### src/rtl/wb_commit_unit_pkg.sv
// rtl/wb_commit_unit_pkg.sv - shared ISA constants and trace record type for the WB commit unit
package wb_commit_unit_pkg;

    localparam int WORD_W = 32;
    localparam int REG_W  = 5;

    localparam logic [5:0] OP_SPECIAL = 6'h00;
    localparam logic [5:0] OP_JAL     = 6'h03;
    localparam logic [5:0] FN_JALR    = 6'h09;
    localparam logic [5:0] FN_MFHI    = 6'h10;
    localparam logic [5:0] FN_MTHI    = 6'h11;
    localparam logic [5:0] FN_MFLO    = 6'h12;
    localparam logic [5:0] FN_MTLO    = 6'h13;

    // One commit record as stored in the trace FIFO (101 bits).
    typedef struct packed {
        logic [WORD_W-1:0] pc;
        logic [WORD_W-1:0] instr;
        logic [REG_W-1:0]  rd;
        logic [WORD_W-1:0] data;
    } trace_rec_t;

    localparam int TRACE_W = $bits(trace_rec_t);

    // True when instr is an R-type (SPECIAL) instruction with the given funct.
    function automatic logic is_special_fn(input logic [WORD_W-1:0] instr, input logic [5:0] fn);
        return (instr[31:26] == OP_SPECIAL) && (instr[5:0] == fn);
    endfunction

endpackage

### src/rtl/wb_commit_unit_if.sv
// rtl/wb_commit_unit_if.sv - WB-stage inputs, register-file write port and trace port bundle
// Ports: WB fields (wbNextPC..wbWriteLoHi), traceReady in from the pipeline/sink side;
//        regWrite*, hi/lo, retiredCount, trace* out from the commit unit.
interface wb_commit_unit_if #(
    parameter int CNT_W = 32
);
    import wb_commit_unit_pkg::*;

    logic [WORD_W-1:0] wbNextPC;
    logic [WORD_W-1:0] wbInstruction;
    logic [WORD_W-1:0] wbALUOut;
    logic [WORD_W-1:0] wbALUOutHi;
    logic [WORD_W-1:0] wbMemOut;
    logic [REG_W-1:0]  wbWriteReg;
    logic              wbMemRead;
    logic              wbWriteLoHi;

    logic              regWriteEn;
    logic [REG_W-1:0]  regWriteAddr;
    logic [WORD_W-1:0] regWriteData;
    logic [WORD_W-1:0] hi;
    logic [WORD_W-1:0] lo;
    logic [CNT_W-1:0]  retiredCount;

    logic              traceValid;
    logic              traceReady;
    logic [WORD_W-1:0] tracePC;
    logic [WORD_W-1:0] traceInstr;
    logic [REG_W-1:0]  traceReg;
    logic [WORD_W-1:0] traceData;
    logic              traceOverflow;

    // Pipeline / sink side.
    modport master (
        output wbNextPC, wbInstruction, wbALUOut, wbALUOutHi, wbMemOut,
               wbWriteReg, wbMemRead, wbWriteLoHi, traceReady,
        input  regWriteEn, regWriteAddr, regWriteData, hi, lo, retiredCount,
               traceValid, tracePC, traceInstr, traceReg, traceData, traceOverflow
    );

    // Commit unit side.
    modport slave (
        input  wbNextPC, wbInstruction, wbALUOut, wbALUOutHi, wbMemOut,
               wbWriteReg, wbMemRead, wbWriteLoHi, traceReady,
        output regWriteEn, regWriteAddr, regWriteData, hi, lo, retiredCount,
               traceValid, tracePC, traceInstr, traceReg, traceData, traceOverflow
    );

endinterface

### src/rtl/commit_trace_fifo.sv
// rtl/commit_trace_fifo.sv - commit record FIFO with drop-on-full and sticky overflow flag
// Ports: i_clk, i_rst (async, active-high); i_push/i_data write side; i_pop read side
//        (ignored when empty); o_data head word, o_empty, o_overflow (sticky until reset).
module commit_trace_fifo #(
    parameter int DEPTH = 8,
    parameter int WIDTH = 101
) (
    input  logic             i_clk,
    input  logic             i_rst,
    input  logic             i_push,
    input  logic [WIDTH-1:0] i_data,
    input  logic             i_pop,
    output logic [WIDTH-1:0] o_data,
    output logic             o_empty,
    output logic             o_overflow
);
    localparam int            AW     = $clog2(DEPTH);
    localparam logic [AW:0]   L_FULL = (AW + 1)'(DEPTH);

    logic [WIDTH-1:0] r_mem [DEPTH];
    logic [AW-1:0]    r_wr_ptr;
    logic [AW-1:0]    r_rd_ptr;
    logic [AW:0]      r_count;
    logic             r_overflow;

    logic w_full;
    logic w_do_pop;
    logic w_do_push;

    assign w_full   = (r_count == L_FULL);
    assign o_empty  = (r_count == '0);
    assign w_do_pop = i_pop && !o_empty;
    // A pop on the same edge frees the slot, so a full FIFO still accepts the push.
    assign w_do_push = i_push && (!w_full || w_do_pop);

    always_ff @(posedge i_clk or posedge i_rst) begin
        if (i_rst) begin
            r_wr_ptr   <= '0;
            r_rd_ptr   <= '0;
            r_count    <= '0;
            r_overflow <= 1'b0;
        end else begin
            if (w_do_push) begin
                r_wr_ptr <= r_wr_ptr + 1'b1;
            end
            if (w_do_pop) begin
                r_rd_ptr <= r_rd_ptr + 1'b1;
            end
            if (w_do_push && !w_do_pop) begin
                r_count <= r_count + 1'b1;
            end else if (w_do_pop && !w_do_push) begin
                r_count <= r_count - 1'b1;
            end
            if (i_push && !w_do_push) begin
                r_overflow <= 1'b1;
            end
        end
    end

    // Storage needs no reset: entries are only visible once counted.
    always_ff @(posedge i_clk) begin
        if (w_do_push) begin
            r_mem[r_wr_ptr] <= i_data;
        end
    end

    assign o_data     = r_mem[r_rd_ptr];
    assign o_overflow = r_overflow;

endmodule

### src/rtl/wb_commit_unit.sv
// rtl/wb_commit_unit.sv - WB commit: GPR write port, architectural HI/LO, retire counter, trace FIFO
// Ports: i_clk, i_rst (async, active-high); bus (wb_commit_unit_if.slave) carrying the WB
//        fields in and the register-file write port, HI/LO, retiredCount and trace stream out.
module wb_commit_unit
    import wb_commit_unit_pkg::*;
#(
    parameter int TRACE_DEPTH = 8,
    parameter int CNT_W       = 32
) (
    input  logic                i_clk,
    input  logic                i_rst,
    wb_commit_unit_if.slave     bus
);
    logic              w_retire;
    logic              w_reg_we;
    logic              w_is_jal;
    logic              w_is_jalr;
    logic              w_is_mfhi;
    logic              w_is_mflo;
    logic              w_is_mthi;
    logic              w_is_mtlo;
    logic [WORD_W-1:0] w_wdata;
    logic [WORD_W-1:0] r_hi;
    logic [WORD_W-1:0] r_lo;
    logic [CNT_W-1:0]  r_retired_count;
    trace_rec_t        w_push_rec;
    trace_rec_t        w_head_rec;
    logic              w_empty;
    logic              w_overflow;

    // An all-zero instruction word is a pipeline bubble.
    assign w_retire  = (bus.wbInstruction != '0);
    assign w_reg_we  = w_retire && (bus.wbWriteReg != '0);
    assign w_is_jal  = (bus.wbInstruction[31:26] == OP_JAL);
    assign w_is_jalr = is_special_fn(bus.wbInstruction, FN_JALR);
    assign w_is_mfhi = is_special_fn(bus.wbInstruction, FN_MFHI);
    assign w_is_mflo = is_special_fn(bus.wbInstruction, FN_MFLO);
    assign w_is_mthi = is_special_fn(bus.wbInstruction, FN_MTHI);
    assign w_is_mtlo = is_special_fn(bus.wbInstruction, FN_MTLO);

    // MFHI/MFLO read the registered pair, i.e. what earlier instructions committed.
    always_comb begin
        w_wdata = bus.wbALUOut;
        if (bus.wbMemRead) begin
            w_wdata = bus.wbMemOut;
        end else if (w_is_jal || w_is_jalr) begin
            w_wdata = bus.wbNextPC;
        end else if (w_is_mfhi) begin
            w_wdata = r_hi;
        end else if (w_is_mflo) begin
            w_wdata = r_lo;
        end
    end

    assign bus.regWriteEn   = w_reg_we;
    assign bus.regWriteAddr = bus.wbWriteReg;
    assign bus.regWriteData = w_wdata;

    always_ff @(posedge i_clk or posedge i_rst) begin
        if (i_rst) begin
            r_hi            <= '0;
            r_lo            <= '0;
            r_retired_count <= '0;
        end else if (w_retire) begin
            r_retired_count <= r_retired_count + 1'b1;
            if (bus.wbWriteLoHi) begin
                // MTHI/MTLO move a single GPR value into one half only.
                if (w_is_mthi) begin
                    r_hi <= bus.wbALUOut;
                end else if (w_is_mtlo) begin
                    r_lo <= bus.wbALUOut;
                end else begin
                    r_hi <= bus.wbALUOutHi;
                    r_lo <= bus.wbALUOut;
                end
            end
        end
    end

    assign bus.hi           = r_hi;
    assign bus.lo           = r_lo;
    assign bus.retiredCount = r_retired_count;

    always_comb begin
        w_push_rec.pc    = bus.wbNextPC - 32'd4;
        w_push_rec.instr = bus.wbInstruction;
        w_push_rec.rd    = w_reg_we ? bus.wbWriteReg : '0;
        w_push_rec.data  = w_reg_we ? w_wdata : '0;
    end

    commit_trace_fifo #(
        .DEPTH (TRACE_DEPTH),
        .WIDTH (TRACE_W)
    ) u_trace_fifo (
        .i_clk      (i_clk),
        .i_rst      (i_rst),
        .i_push     (w_retire),
        .i_data     (w_push_rec),
        .i_pop      (bus.traceReady),
        .o_data     (w_head_rec),
        .o_empty    (w_empty),
        .o_overflow (w_overflow)
    );

    assign bus.traceValid    = !w_empty;
    assign bus.tracePC       = w_head_rec.pc;
    assign bus.traceInstr    = w_head_rec.instr;
    assign bus.traceReg      = w_head_rec.rd;
    assign bus.traceData     = w_head_rec.data;
    assign bus.traceOverflow = w_overflow;

endmodule
### src/flat_wrapper.sv
// flat-port wrapper written by rule: the top's interface ports become plain ports
module wb_commit_unit_flat import wb_commit_unit_pkg::*;
#(
    parameter int TRACE_DEPTH = 8,
    parameter int CNT_W       = 32
)
  (i_clk, i_rst, bus_wbNextPC, bus_wbInstruction, bus_wbALUOut, bus_wbALUOutHi, bus_wbMemOut, bus_wbWriteReg, bus_wbMemRead, bus_wbWriteLoHi, bus_traceReady, bus_regWriteEn, bus_regWriteAddr, bus_regWriteData, bus_hi, bus_lo, bus_retiredCount, bus_traceValid, bus_tracePC, bus_traceInstr, bus_traceReg, bus_traceData, bus_traceOverflow);
  wb_commit_unit_if #(.CNT_W(CNT_W)) bus_i ();
  input  logic i_clk;
  input  logic i_rst;
  input wire logic [$bits(bus_i.wbNextPC)-1:0] bus_wbNextPC;
  input wire logic [$bits(bus_i.wbInstruction)-1:0] bus_wbInstruction;
  input wire logic [$bits(bus_i.wbALUOut)-1:0] bus_wbALUOut;
  input wire logic [$bits(bus_i.wbALUOutHi)-1:0] bus_wbALUOutHi;
  input wire logic [$bits(bus_i.wbMemOut)-1:0] bus_wbMemOut;
  input wire logic [$bits(bus_i.wbWriteReg)-1:0] bus_wbWriteReg;
  input wire logic [$bits(bus_i.wbMemRead)-1:0] bus_wbMemRead;
  input wire logic [$bits(bus_i.wbWriteLoHi)-1:0] bus_wbWriteLoHi;
  input wire logic [$bits(bus_i.traceReady)-1:0] bus_traceReady;
  output wire logic [$bits(bus_i.regWriteEn)-1:0] bus_regWriteEn;
  output wire logic [$bits(bus_i.regWriteAddr)-1:0] bus_regWriteAddr;
  output wire logic [$bits(bus_i.regWriteData)-1:0] bus_regWriteData;
  output wire logic [$bits(bus_i.hi)-1:0] bus_hi;
  output wire logic [$bits(bus_i.lo)-1:0] bus_lo;
  output wire logic [$bits(bus_i.retiredCount)-1:0] bus_retiredCount;
  output wire logic [$bits(bus_i.traceValid)-1:0] bus_traceValid;
  output wire logic [$bits(bus_i.tracePC)-1:0] bus_tracePC;
  output wire logic [$bits(bus_i.traceInstr)-1:0] bus_traceInstr;
  output wire logic [$bits(bus_i.traceReg)-1:0] bus_traceReg;
  output wire logic [$bits(bus_i.traceData)-1:0] bus_traceData;
  output wire logic [$bits(bus_i.traceOverflow)-1:0] bus_traceOverflow;
  assign bus_i.wbNextPC = bus_wbNextPC;
  assign bus_i.wbInstruction = bus_wbInstruction;
  assign bus_i.wbALUOut = bus_wbALUOut;
  assign bus_i.wbALUOutHi = bus_wbALUOutHi;
  assign bus_i.wbMemOut = bus_wbMemOut;
  assign bus_i.wbWriteReg = bus_wbWriteReg;
  assign bus_i.wbMemRead = bus_wbMemRead;
  assign bus_i.wbWriteLoHi = bus_wbWriteLoHi;
  assign bus_i.traceReady = bus_traceReady;
  assign bus_regWriteEn = bus_i.regWriteEn;
  assign bus_regWriteAddr = bus_i.regWriteAddr;
  assign bus_regWriteData = bus_i.regWriteData;
  assign bus_hi = bus_i.hi;
  assign bus_lo = bus_i.lo;
  assign bus_retiredCount = bus_i.retiredCount;
  assign bus_traceValid = bus_i.traceValid;
  assign bus_tracePC = bus_i.tracePC;
  assign bus_traceInstr = bus_i.traceInstr;
  assign bus_traceReg = bus_i.traceReg;
  assign bus_traceData = bus_i.traceData;
  assign bus_traceOverflow = bus_i.traceOverflow;
  wb_commit_unit #(.TRACE_DEPTH(TRACE_DEPTH), .CNT_W(CNT_W)) u_core (.i_clk(i_clk), .i_rst(i_rst), .bus(bus_i));
endmodule
### config.mk
export PLATFORM = asap7
export DESIGN_NAME = wb_commit_unit_flat
export DESIGN_NICKNAME = d
export VERILOG_FILES = /design/src/rtl/wb_commit_unit_pkg.sv /design/src/rtl/wb_commit_unit_if.sv /design/src/rtl/commit_trace_fifo.sv /design/src/rtl/wb_commit_unit.sv /design/src/flat_wrapper.sv
export SDC_FILE = /design/constraint.sdc
export NUM_CORES = 1
export LEC_CHECK = 0
export ABC_AREA = 0
export BUFFER_PORTS_ARGS = -buffer_cell BUFx4_ASAP7_75t_R
export CORE_AREA = 1 1 33.7 33.9
export CORNER = WC
export DETAILED_ROUTE_END_ITERATION = 8
export DIE_AREA = 0 0 34.7 34.9
export GPL_TIMING_DRIVEN = 0
export PLACE_DENSITY = 0.82
export SLEW_MARGIN = 0
export SYNTH_ARGS = -nofsm -noshare
export SYNTH_HDL_FRONTEND = slang
export SYNTH_SLANG_ARGS = --single-unit
### constraint.sdc
# times in ps, capacitances in fF
create_clock -name i_clk -period 900 [get_ports i_clk]
set_clock_uncertainty 5 [all_clocks]
set_input_delay 180 -clock i_clk [delete_from_list [all_inputs] [get_ports i_clk]]
set_output_delay 180 -clock i_clk [all_outputs]
set_load 3 [all_outputs]
* Yosys cells after proc, flatten, opt, wreduce, memory -nomap -nowiden
Memories as Yosys holds them, arrays and structs flattened. Index checks and enable logic that the tools add are counted.
Word-level totals: bits in registers 107, RAM bits 808, input port bits 170, output and inout bits 237, word-level logic and storage cells 59, memories 1
Operators by class: add/sub/neg operators 6, eq/ne operators 8, muxes and demuxes 12, bitwise logic cells 1, reduce and logical (&&, ||, !) cells 24
Memories:
- u_core.u_trace_fifo.r_mem | words 8, bits a word 101, read ports 1, clocked after memory_dff 0, wr ports 1, RTL line commit_trace_fifo.sv:20 | logic [WIDTH-1:0] r_mem [DEPTH];
Operators by type and width (number):
- 2-to-1 mux 32 bit | 7
- adder 32 x 1 -> 32 bit, second input constant | 1
- nonzero test 32 bit | 1
- subtractor 32 x 3 -> 32 bit, second input constant | 1
- equality test 6 x 5 -> 1 bit, second input constant | 4
- logical AND 1 bit | 11
- 2-to-1 mux 4 bit | 2
- adder 3 x 1 -> 3 bit, second input constant | 2
- equality test 6 x 2 -> 1 bit, second input constant | 1
- equality test 6 x 4 -> 1 bit, second input constant | 1
- zero test 6 bit | 1
- AND reduction 3 bit | 2
- 2-to-1 mux 5 bit | 1
- nonzero test 5 bit | 1
- adder 4 x 1 -> 4 bit, second input constant | 1
- equality test 4 bit, second input constant | 1
- zero test 1 bit | 4
- zero test 4 bit | 1
- subtractor 4 x 1 -> 4 bit, second input constant | 1
- logical OR 1 bit | 2
- 2-to-1 mux 1 bit | 2
- != test 2 x 1 -> 1 bit, second input constant | 1
- nonzero test 2 bit | 1
- inverter 1 bit | 1

* Longest topological paths before layout
Gate-level depths: netlist of run 1.
depth in word-level cells 9, mapped depth 11, mapped depth without buffers 9

* Modules after synthesis
From an unflattened synthesis of run 1, not the netlist that was laid out.
Unflattened totals: cells, all modules 5278, area, all modules 679.763 um^2
By module, submodules not included:
- commit_trace_fifo | times used 1, cells an instance 4352, area an instance 566.068 um^2, seq. area each 239.783 um^2
- wb_commit_unit | times used 1, cells an instance 926, area an instance 113.695 um^2, seq. area each 36.392 um^2

* Least setup slack after synthesis of run 1
OpenSTA, ideal clock, no wires.
path type input port to output port, from in bus_wbInstruction[5], to out bus_regWriteData[1], arrival 668.1 ps, setup slack 46.9 ps, cell stages on the path 9, path buffers 3, cell sequence BUFx2 -> OR5x1 -> OR2x2 -> OR4x1 -> BUFx2 -> OA22x2 -> AO222x2 -> BUFx2 -> INVx1
Between the ends: word-level cells in the longest chain between the ends 6
RTL lines:
- start, declared | RTL line flat_wrapper.sv:12 | input wire logic [$bits(bus_i.wbInstruction)-1:0] bus_wbInstruction;
- equality test 6 x 5 -> 1 bit | RTL line wb_commit_unit_pkg.sv:27 | return (instr[31:26] == OP_SPECIAL) && (instr[5:0] == fn);
- logical AND 1 bit | RTL line wb_commit_unit_pkg.sv:27
- 2-to-1 mux 32 bit | RTL line wb_commit_unit.sv:50 | end else if (w_is_mflo) begin
- 2-to-1 mux 32 bit | RTL line wb_commit_unit.sv:48 | end else if (w_is_mfhi) begin
- 2-to-1 mux 32 bit * | RTL line wb_commit_unit.sv:46 | end else if (w_is_jal || w_is_jalr) begin
- 2-to-1 mux 32 bit * | RTL line wb_commit_unit.sv:44 | if (bus.wbMemRead) begin
- end, declared | RTL line flat_wrapper.sv:22 | output wire logic [$bits(bus_i.regWriteData)-1:0] bus_regWriteData;
Mark *: on every way between the ends. The rest lies on a longest branch, timed or not.

* Worst setup path in the final report of run 1
from in bus_wbInstruction[31], to out bus_regWriteData[20]
Between the ends: word-level cells in the longest chain between the ends 6
RTL lines (RTL line):
- zero test 6 bit | wb_commit_unit_pkg.sv:27
- logical AND 1 bit | wb_commit_unit_pkg.sv:27
- 2-to-1 mux 32 bit | wb_commit_unit.sv:50
- 2-to-1 mux 32 bit | wb_commit_unit.sv:48
- 2-to-1 mux 32 bit * | wb_commit_unit.sv:46
- 2-to-1 mux 32 bit * | wb_commit_unit.sv:44
Marked as above.

==> flow_summary.json, run 1 <==
{
  "clock_latency_ps": 157,
  "worstSetupPathType": "in2out",
  "violations": "setup timing",
  "hpwl_um": 13000,
  "clock-sinks": 915,
  "p_switching_w": 0.00206,
  "holdBufCountCts": 0,
  "status": "finished with violations",
  "startpoint_type": "input pin",
  "multi_input_area_um2": 311,
  "p_comb_frac": 0.508,
  "dieHeight_um": 34.9,
  "internal_power_w": 0.00365,
  "setup_viol_count_final": 5,
  "clkPwrFrac": 0.130,
  "cts_buffers": 51,
  "first_pass_iters": 5,
  "synth_compound_area_frac": 0.285,
  "synth_comb_area_leader": "compound AO/OA/AOI/OAI gates",
  "switching_share": 0.361,
  "fin_hold_ws_ps": 39.7,
  "rrSetupSlack_ps": 228,
  "wl_um": 17600,
  "ff2ff_path_depth": 8,
  "period_minus_slack_ps": 905,
  "die_w_um": 34.7,
  "synth_xor_area_frac": 0.0138,
  "syn_inst": 4974,
  "synthAdderAreaFrac": 0.000316,
  "p_leak_nw": 8300,
  "die-area_mm2": 0.00121,
  "drive_above_1_share": 0.386,
  "first_global_vias": 42743,
  "synthFlopType": "DFFHQNx1",
  "hold_class": "in2async",
  "layout.nets": 5735,
  "rows": 121,
  "yosysWarnings": 1,
  "core-area_mm2": 0.00107,
  "clockBufferDepth": 3,
  "vdd_drop_max_mv": 5.42,
  "place.gp.congestion": 0.627,
  "synth_top_area_cell": "DFFHQNx1",
  "viasPerCell": 8.27,
  "max_clock_freq_mhz": 1100,
  "yosysMostFrequentCell": "DFFHQNx1",
  "grt-ovfl-total": 0,
  "grt_max_degree": 40,
  "drtIter0Drc": 1298,
  "cp_max_fo": 9,
  "hold_viol": 0,
  "cts_htree_levels": 2,
  "detail-route-antenna-nets": 0,
  "powerDensity_mw_per_mm2": 7850,
  "r2r-end": "u_core.u_trace_fifo.r_mem[6][66]$_DFFE_PP_",
  "slew-limit-headroom": 0.446,
  "dp_cells": 5786,
  "synth_common_cells": "808 x DFFHQNx1, 588 x INVx1, 560 x NAND2x1, 512 x AO21x1, 404 x OA21x2",
  "seqCellArea_um2": 276,
  "seq_power_share": 0.362,
  "period_share": 1.01,
  "ys_seq_area_frac": 0.428,
  "synthDistinctLibCells": 38,
  "cp_data_required_time_ps": 715,
  "final_core_util": 0.682,
  "worst_pin_slew_ps": 177,
  "finalNonFillerCells": 5905,
  "path_clk_slew_ps": 26,
  "syn_area_um2": 646,
  "clock-root-buffer": "BUFx8",
  "track_usage": 0.169,
  "crit-reg2reg-launch": "u_core.u_trace_fifo.r_count[0]$_DFFE_PP0P_",
  "synthTopCellsByArea": "DFFHQNx1 36%, NAND2x1 7.6%, AO21x1 6.9%",
  "drc": 0,
  "boundaryPins": 407,
  "crit_path_end_kind": "output pin",
  "area_growth_pct": 12.8,
  "io_buffers": 400,
  "maxSlewViolCount": 0,
  "synth_seq_cells": 915,
  "initial_core_util": 0.605,
  "critPathArrivalTime_ps": 720,
  "grt_pass1_wl_um": 25400,
  "num_vias": 48825,
  "synthArstFlopShare": 0.117,
  "fin_ws_ps": -5.13,
  "cts_tree": "built",
  "synth-simple-area-share": 0.183,
  "cap_violations": 0,
  "finalPower_w": 0.00572,
  "fillCellCount": 5631,
  "wl_per_cell_um": 2.98,
  "postSynthAreaPerCell_um2": 0.130,
  "synth_top_area_share": 0.365,
  "antenna_cells": 0
}
metal layers:
layer  wire length, um  track usage  vias to the layer above
M7                   7     0.000592                        -
M6                   8     0.000256                        2
M5                 606       0.0363                       15
M4                2820       0.0591                      564
M3                8410        0.341                     4236
M2                5750        0.393                    26374
M1                   -            -                    17634
worst max path at each step:
| stage | start | endpoint | slack [ps] | cells after the start |
|---|---|---|---|---|
| 2_1_floorplan | bus_wbInstruction[5] | bus_regWriteData[1] | 47 | 9 |
| 6_report | bus_wbInstruction[31] | bus_regWriteData[20] | -5 | 11 |
| 4_1_cts | bus_wbInstruction[26] | bus_regWriteData[28] | -9 | 11 |
| 3_5_place_dp | bus_wbInstruction[27] | bus_regWriteData[20] | -97 | 12 |
| 3_3_place_gp | bus_wbInstruction[31] | bus_regWriteData[20] | -91 | 10 |
| 5_1_grt | bus_wbInstruction[27] | bus_regWriteData[21] | -7 | 10 |
flip-flops by register name, indices dropped and copies added, names as in the netlist:
register and count:
u_core.bus.hi 32, u_core.bus.lo 32, u_core.bus.retiredCount 32, u_core.u_trace_fifo.o_overflow 1
u_core.u_trace_fifo.r_count 4, u_core.u_trace_fifo.r_mem 808, u_core.u_trace_fifo.r_rd_ptr 3, u_core.u_trace_fifo.r_wr_ptr 3
timing repair:
| action | in CTS | in global routing |
|---|---|---|
| gates cloned | 1 | 1 |
| pin swaps | 35 | 18 |
| setup buffers | 41 | 14 |
| endpoints found under the hold margin | 0 | 0 |
| gates resized for setup | 99 | 27 |
| setup endpoints to repair | 95 | 81 |
placed cells by master, fill, tap and decap left out, types with 31 or more instances in the layout:
cell / Yosys / layout
AOI211x1: 32 / 32
BUFx2: 363 / 384
BUFx4: 0 / 379
OR3x1: 129 / 129
BUFx16f: 0 / 51
NOR2x1: 219 / 218
OA211x2: 303 / 303
BUFx4f: 0 / 31
AO21x1: 512 / 512
INVx1: 588 / 571
DFFASRHQNx1: 107 / 107
OAI21x1: 71 / 71
OR2x2: 119 / 119
DFFHQNx1: 808 / 808
OAI22x1: 257 / 257
OA21x2: 404 / 404
OA22x2: 32 / 32
XNOR2x2: 49 / 49
NAND2x1: 560 / 560
BUFx3: 64 / 63
AND2x2: 238 / 236
TIEHIx1: 1 / 107
stage by stage:
step                      setup WS, ps  TNS (ps)  area (um^2)
after floorplan                   46.9         0          650
after global placement           -90.9     -4070          700
after detailed placement         -97.2     -2363          701
after CTS                        -9.14     -19.9          727
after global routing             -7.02     -49.3          728
final                            -5.13     -11.4          728
worst max-delay path: stages:
cell	delay, ps
BUFx4f	30
OR4x2	94
OR5x2	115
BUFx6f	44
BUFx6f	29
AND2x2	30
OA22x2	38
AO221x1	66
BUFx6f	40
INVx2	14
BUFx6f	26
power by group through the flow:
stage | clock network (W) | logic, W | registers [W]
finish | 0.000742 | 0.00290 | 0.00207
global route | 0.000768 | 0.00301 | 0.00209
CTS | 0.000740 | 0.00288 | 0.00207
detailed placement | 0 | 0.00286 | 0.00210
global placement | 0 | 0.00283 | 0.00209
floorplan | 0 | 0.00225 | 0.00207
cell type report:
class	instances	area share
tie cells	107	0.00643
multi-input cells	3040	0.428
plain buffers	401	0.0430
flip-flops and latches	915	0.379
clock inverters	7	0.00118
clock buffers	84	0.0305
well taps	303	0.0121
repair buffers	460	0.0640
inverters	588	0.0357
cell families (layout without fill, tap and decap cells):
logic type      count (synthesis)  after routing
other cells                     1            107
compound gates               1652           1652
buf+inv                      1018           1540
simple gates                 1332           1332
xor+xnor                       55             55
flops                         915            915
fa+ha+maj                       1              1
No activity file was read; power rests on OpenSTA's default activity.
==> run 2: changes to the inputs <==
- CELL_PAD_IN_SITES_DETAIL_PLACEMENT: not set -> 1
- CELL_PAD_IN_SITES_GLOBAL_PLACEMENT: not set -> 1
- CORE_AREA: 1 1 33.7 33.9 -> 1 1 52 52.2
- DIE_AREA: 0 0 34.7 34.9 -> 0 0 53 53.2
- PLACE_DENSITY: 0.82 -> not set
- PLACE_DENSITY_LB_ADDON: not set -> 0.1
==> run 2 against run 1 <==
Effect of this change:
- non-clock buffer count grew 2
- first-iteration DRC count fell by 36%
- largest power group unchanged
- global-route usage is 6.8 points lower
- the run now ends clean
- critical path type unchanged
- sequential share of layout area fell by 1.1 points
- clock-buffer cell count up 15
- worst hold slack improved by 30 ps
==> flow_summary.json, run 2 (same netlist as run 1, synthesis figures left out) <==
{
  "startpoint_type": "input pin",
  "hpwl_um": 18100,
  "rows": 189,
  "antenna_cells": 0,
  "grt_pass1_wl_um": 32900,
  "setup_viol_count_final": 0,
  "period_minus_slack_ps": 893,
  "cap_violations": 0,
  "core-area_mm2": 0.00260,
  "path_clk_slew_ps": 22,
  "initial_core_util": 0.248,
  "rsz0062_at_grt": "true",
  "drive_above_1_share": 0.388,
  "pre_cts_ws_ps": -142,
  "dp_cells": 6052,
  "place.gp.congestion": 0.577,
  "maxSlewViolCount": 0,
  "die-area_mm2": 0.00282,
  "clockBufferDepth": 3,
  "grt_max_degree": 33,
  "cts_tree": "built",
  "clock-root-buffer": "BUFx16f",
  "regMostFlops": "u_core.u_trace_fifo.r_mem",
  "wl_um": 24500,
  "track_usage": 0.101,
  "max_clock_freq_mhz": 1120,
  "drc": 0,
  "cp_max_fo": 10,
  "grt.busiest_layer": "M2",
  "final_common_cell": "DFFHQNx1",
  "worstSetupPathType": "in2out",
  "detail-route-antenna-nets": 0,
  "powerDensity_mw_per_mm2": 8150,
  "first_pass_iters": 4,
  "m4_usage": 0.0210,
  "dieHeight_um": 53.2,
  "drtIter0Drc": 825,
  "io_buffers": 400,
  "largest_reg_flops": 808,
  "slew-limit-headroom": 0.282,
  "hold_class": "in2reg",
  "boundaryPins": 407,
  "first_global_vias": 43687,
  "vdd_drop_max_mv": 2.69,
  "fin_tns_setup_ps": 0,
  "m2_usage": 0.250,
  "p_leak_nw": 8660,
  "layout.nets": 5745,
  "holdBufCountCts": 0,
  "die_w_um": 53,
  "worst_pin_slew_ps": 230,
  "grtUsagem3": 0.203,
  "finalNonFillerCells": 6193,
  "grt-ovfl-total": 0,
  "hold_viol": 0,
  "status": "complete, no violations",
  "clock-sinks": 915,
  "cts_buffers": 59,
  "final_cell_mix": "808 x DFFHQNx1, 571 x INVx1, 560 x NAND2x1",
  "num_vias": 48825,
  "fin_ws_ps": 7.23,
  "period_share": 0.992,
  "clock_latency_ps": 141,
  "cp_data_required_time_ps": 715,
  "crit_path_end_kind": "output pin",
  "critPathArrivalTime_ps": 708,
  "area_growth_pct": 16.3,
  "viasPerCell": 7.88,
  "cts_htree_levels": 2,
  "wl_per_cell_um": 3.95
}
## run 2: metal layers
metal / wire (um) / part of all wire / up-vias
M7: 0 / 0 / -
M6: 0 / 0 / 0
M5: 585 / 0.024 / 2
M4: 1350 / 0.055 / 396
M3: 11600 / 0.47 / 1925
M2: 11000 / 0.45 / 28835
M1: - / - / 17667
## run 2: final timing paths
check / start / to / slack, ps / cells after the start
worst min register to register: u_core.u_trace_fifo.r_mem[6][26]$_DFFE_PP_ / u_core.u_trace_fifo.r_mem[6][26]$_DFFE_PP_ / 71 / 1
worst min-delay path: bus_wbInstruction[31] / u_core.u_trace_fifo.r_mem[5][68]$_DFFE_PP_ / 70 / 2
max in group asynchronous: i_rst / u_core.bus.hi[27]$_DFFE_PP0P_ / 604 / 4
worst max-delay path: bus_wbInstruction[5] / bus_regWriteData[11] / 7 / 10
min in group asynchronous: i_rst / u_core.bus.retiredCount[1]$_DFFE_PP0P_ / 75 / 2
worst max register to register: u_core.u_trace_fifo.r_count[0]$_DFFE_PP0P_ / u_core.u_trace_fifo.r_mem[6][67]$_DFFE_PP_ / 161 / 8
## run 2: power breakdown
group	internal, W	total [W]	switching, W
registers	0.00178	0.00207	0.000284
logic	0.00147	0.00300	0.00152
clock network	0.000672	0.00106	0.000385
## run 2: layout make-up
type | instances | area [um^2]
clock buffer | 99 | 34.2
fill | 13592 | 1850
tap | 569 | 16.6
multi-input combinational | 3040 | 311
sequential | 915 | 276
buffer | 400 | 32.3
clock inverter | 12 | 1.65
tie | 107 | 4.68
timing repair buffer | 463 | 47.8
inverter | 588 | 26.0
## run 2: metrics by stage
| stage | instance area (um^2) | hold slack [ps] | total power, W | util |
|---|---|---|---|---|
| after CTS | 749 | 44.6 | 0.00617 | 0.288 |
| after detailed placement | 709 | 71.0 | 0.00511 | 0.273 |
| after global routing | 751 | 54.2 | 0.00636 | 0.289 |
| final | 751 | 69.6 | 0.00612 | 0.289 |
| after global placement | 708 | 70.5 | 0.00510 | 0.272 |
| after floorplan | 650 | 68.2 | 0.00432 | - |
## run 2: what timing repair did
| action | CTS | global route |
|---|---|---|
| setup endpoints to repair | 133 | 32 |
| resized for setup | 134 | 33 |
| pin swaps | 34 | 15 |
| setup buffers | 42 | 14 |
| gates cloned | 3 | 1 |
## run 2: worst max-delay path, stage by stage
cell     delay (ps)
BUFx12f          22
OR5x1            88
OR5x2            92
BUFx6f           36
BUFx4f           49
AND2x2           35
OA22x2           38
AO222x2          85
INVx1            21
BUFx4            41
==> run 3: changes to the inputs <==
- CTS_BUF_LIST: not set -> BUFx16f_ASAP7_75t_R
==> run 3 against run 2 <==
Effect of this change:
- combinational power about the same
- clock power decreased by 24%
- register-to-register slack got worse by 6 ps
- fmax decreased by 0.46%
- core utilization decreased by 0.38 points
- sequential cell count unchanged
- first-iteration DRC count increased by 1.5%
- global-route usage about the same
- clock-buffer cell count decreased by 30
- critical path depth unchanged
- sequential share of layout area increased by 0.48 points
- largest cell class unchanged
- largest power group unchanged
==> flow_summary.json, run 3 (same netlist as run 1, synthesis figures left out) <==
{
  "area_growth_pct": 14.8,
  "route.m4.wl_um": 1310,
  "drive_above_1_share": 0.389,
  "place.gp.congestion": 0.577,
  "fin_hold_ws_ps": 70.7,
  "vdd_drop_max_mv": 2.68,
  "setup_viol_count_final": 0,
  "die-area_mm2": 0.00282,
  "status": "complete, no violations",
  "stdcell_area_um2": 741,
  "hpwl_um": 18100,
  "rows": 189,
  "pre_cts_ws_ps": -142,
  "io_buffers": 400,
  "cts_tree": "built",
  "ff2ff_path_depth": 8,
  "clock_latency_ps": 135,
  "first_global_vias": 43724,
  "period_share": 0.997,
  "crit-reg2reg-launch": "u_core.u_trace_fifo.r_count[0]$_DFFE_PP0P_",
  "wl_m2_um": 11000,
  "rrSetupSlack_ps": 155,
  "cts_buffers": 59,
  "largest_reg_flops": 808,
  "initial_core_util": 0.248,
  "cap_violations": 0,
  "max_clock_freq_mhz": 1110,
  "clockBufferDepth": 3,
  "viasPerCell": 7.89,
  "hold_class": "reg2reg",
  "cp_max_fo": 8,
  "place_area_um2": 709,
  "track_usage": 0.101,
  "holdBufCountCts": 0,
  "slew-limit-headroom": 0.258,
  "p_switching_w": 0.00219,
  "p_leak_nw": 8440,
  "final_common_cell": "DFFHQNx1",
  "clock-sinks": 915,
  "p_comb_frac": 0.510,
  "seq_power_share": 0.352,
  "boundaryPins": 407,
  "finalPower_w": 0.00587,
  "path_clk_slew_ps": 22,
  "powerDensity_mw_per_mm2": 7920,
  "first_pass_iters": 4,
  "r2r-end": "u_core.u_trace_fifo.r_mem[6][67]$_DFFE_PP_",
  "layout.nets": 5747,
  "switching_share": 0.374,
  "antenna_cells": 0,
  "rsz0062_at_grt": "true",
  "highest_layer": "M5",
  "cp_data_required_time_ps": 715,
  "clock-root-buffer": "BUFx16f",
  "wl_per_cell_um": 3.95,
  "dr_wl_m3_um": 11600,
  "final_cell_mix": "808 x DFFHQNx1, 569 x INVx1, 560 x NAND2x1",
  "critPathArrivalTime_ps": 712,
  "drtIter0Drc": 837,
  "num_vias": 48875,
  "regMostFlops": "u_core.u_trace_fifo.r_mem",
  "hold_viol": 0,
  "fin_ws_ps": 3.11,
  "finalNonFillerCells": 6195,
  "period_minus_slack_ps": 897,
  "grt-ovfl-total": 0,
  "drc": 0,
  "worstSetupPathType": "in2out",
  "wl_um": 24500,
  "grt_max_degree": 33,
  "dieHeight_um": 53.2,
  "maxSlewViolCount": 0,
  "internal_power_w": 0.00367,
  "startpoint": "bus_wbInstruction[29]",
  "crit_path_end_kind": "output pin",
  "grt_pass1_wl_um": 32900,
  "clkPwrFrac": 0.138,
  "worst_pin_slew_ps": 237,
  "crit_end": "bus_regWriteData[25]",
  "core-area_mm2": 0.00260,
  "startpoint_type": "input pin",
  "die_w_um": 53,
  "detail-route-antenna-nets": 0,
  "cts_htree_levels": 2,
  "dp_cells": 6052
}
==> run 3: changes by cell type in the layout (fill, tap and decap cells not counted), moves of 7 or more <==
cell | before | now
BUFx10 | 14 | 0
BUFx6f | 27 | 34
BUFx16f | 8 | 72
BUFx4f | 31 | 15
INVx2 | 16 | 49
BUFx24 | 64 | 0
==> run 3: power by group through the flow <==
| stage | clock, W | combinational [W] | sequential, W |
|---|---|---|---|
| floorplan | 0 | 0.00225 | 0.00207 |
| global placement | 0 | 0.00301 | 0.00210 |
| detailed placement | 0 | 0.00301 | 0.00210 |
| CTS | 0.000822 | 0.00303 | 0.00207 |
| global route | 0.000854 | 0.00316 | 0.00209 |
| finish | 0.000808 | 0.00300 | 0.00207 |
==> run 3: how the worst min path moves through the flow <==
stage	end	slack, ps	start	depth (start not counted)
2_1_floorplan	u_core.u_trace_fifo.r_mem[6][0]$_DFFE_PP_	68	u_core.u_trace_fifo.r_mem[6][0]$_DFFE_PP_	1
3_3_place_gp	u_core.u_trace_fifo.r_mem[6][25]$_DFFE_PP_	70	u_core.u_trace_fifo.r_mem[6][25]$_DFFE_PP_	1
6_report	u_core.u_trace_fifo.r_mem[6][25]$_DFFE_PP_	71	u_core.u_trace_fifo.r_mem[6][25]$_DFFE_PP_	1
4_1_cts	u_core.u_trace_fifo.r_mem[6][66]$_DFFE_PP_	49	bus_wbInstruction[29]	2
5_1_grt	u_core.u_trace_fifo.r_mem[6][66]$_DFFE_PP_	61	bus_wbInstruction[29]	2
3_5_place_dp	u_core.u_trace_fifo.r_mem[6][0]$_DFFE_PP_	71	u_core.u_trace_fifo.r_mem[6][0]$_DFFE_PP_	1
==> run 3: what timing repair did <==
| action | CTS | global route |
|---|---|---|
| gates cloned | 4 | 2 |
| resized for setup | 164 | 16 |
| setup endpoints to repair | 133 | 28 |
| pin swaps | 36 | 21 |
| setup buffers | 45 | 12 |
==> run 3: cell type report <==
type	instances	area, um^2
inverters	588	26.1
plain buffers	399	32.1
well taps	569	16.6
multi-input cells	3040	311
tie cells	107	4.68
clock inverters	42	3.37
fillers	13618	1860
repair buffers	466	48.5
clock buffers	69	22.1
flip-flops and latches	915	276
==> run 3: worst max-delay path, cell delays in order <==
cell     delay, ps
BUFx12f         22
OR4x2           86
OR2x2           46
OR4x2           97
BUFx6f          47
BUFx12f         28
OA22x2          42
AO222x2         92
INVx2           23
BUFx6f          29
==> run 3: through the flow <==
stage | utilization | setup TNS (ps)
after global routing | 0.285 | -80.1
after CTS | 0.285 | 0
after floorplan | - | 0
after detailed placement | 0.273 | -5837
final | 0.285 | 0
after global placement | 0.272 | -18155
==> run 3: layer usage <==
metal	vias to the layer above	GRT usage
M7	-	0
M6	0	0
M5	0	0.0157
M4	394	0.0210
M3	1835	0.203
M2	28975	0.250
M1	17671	-
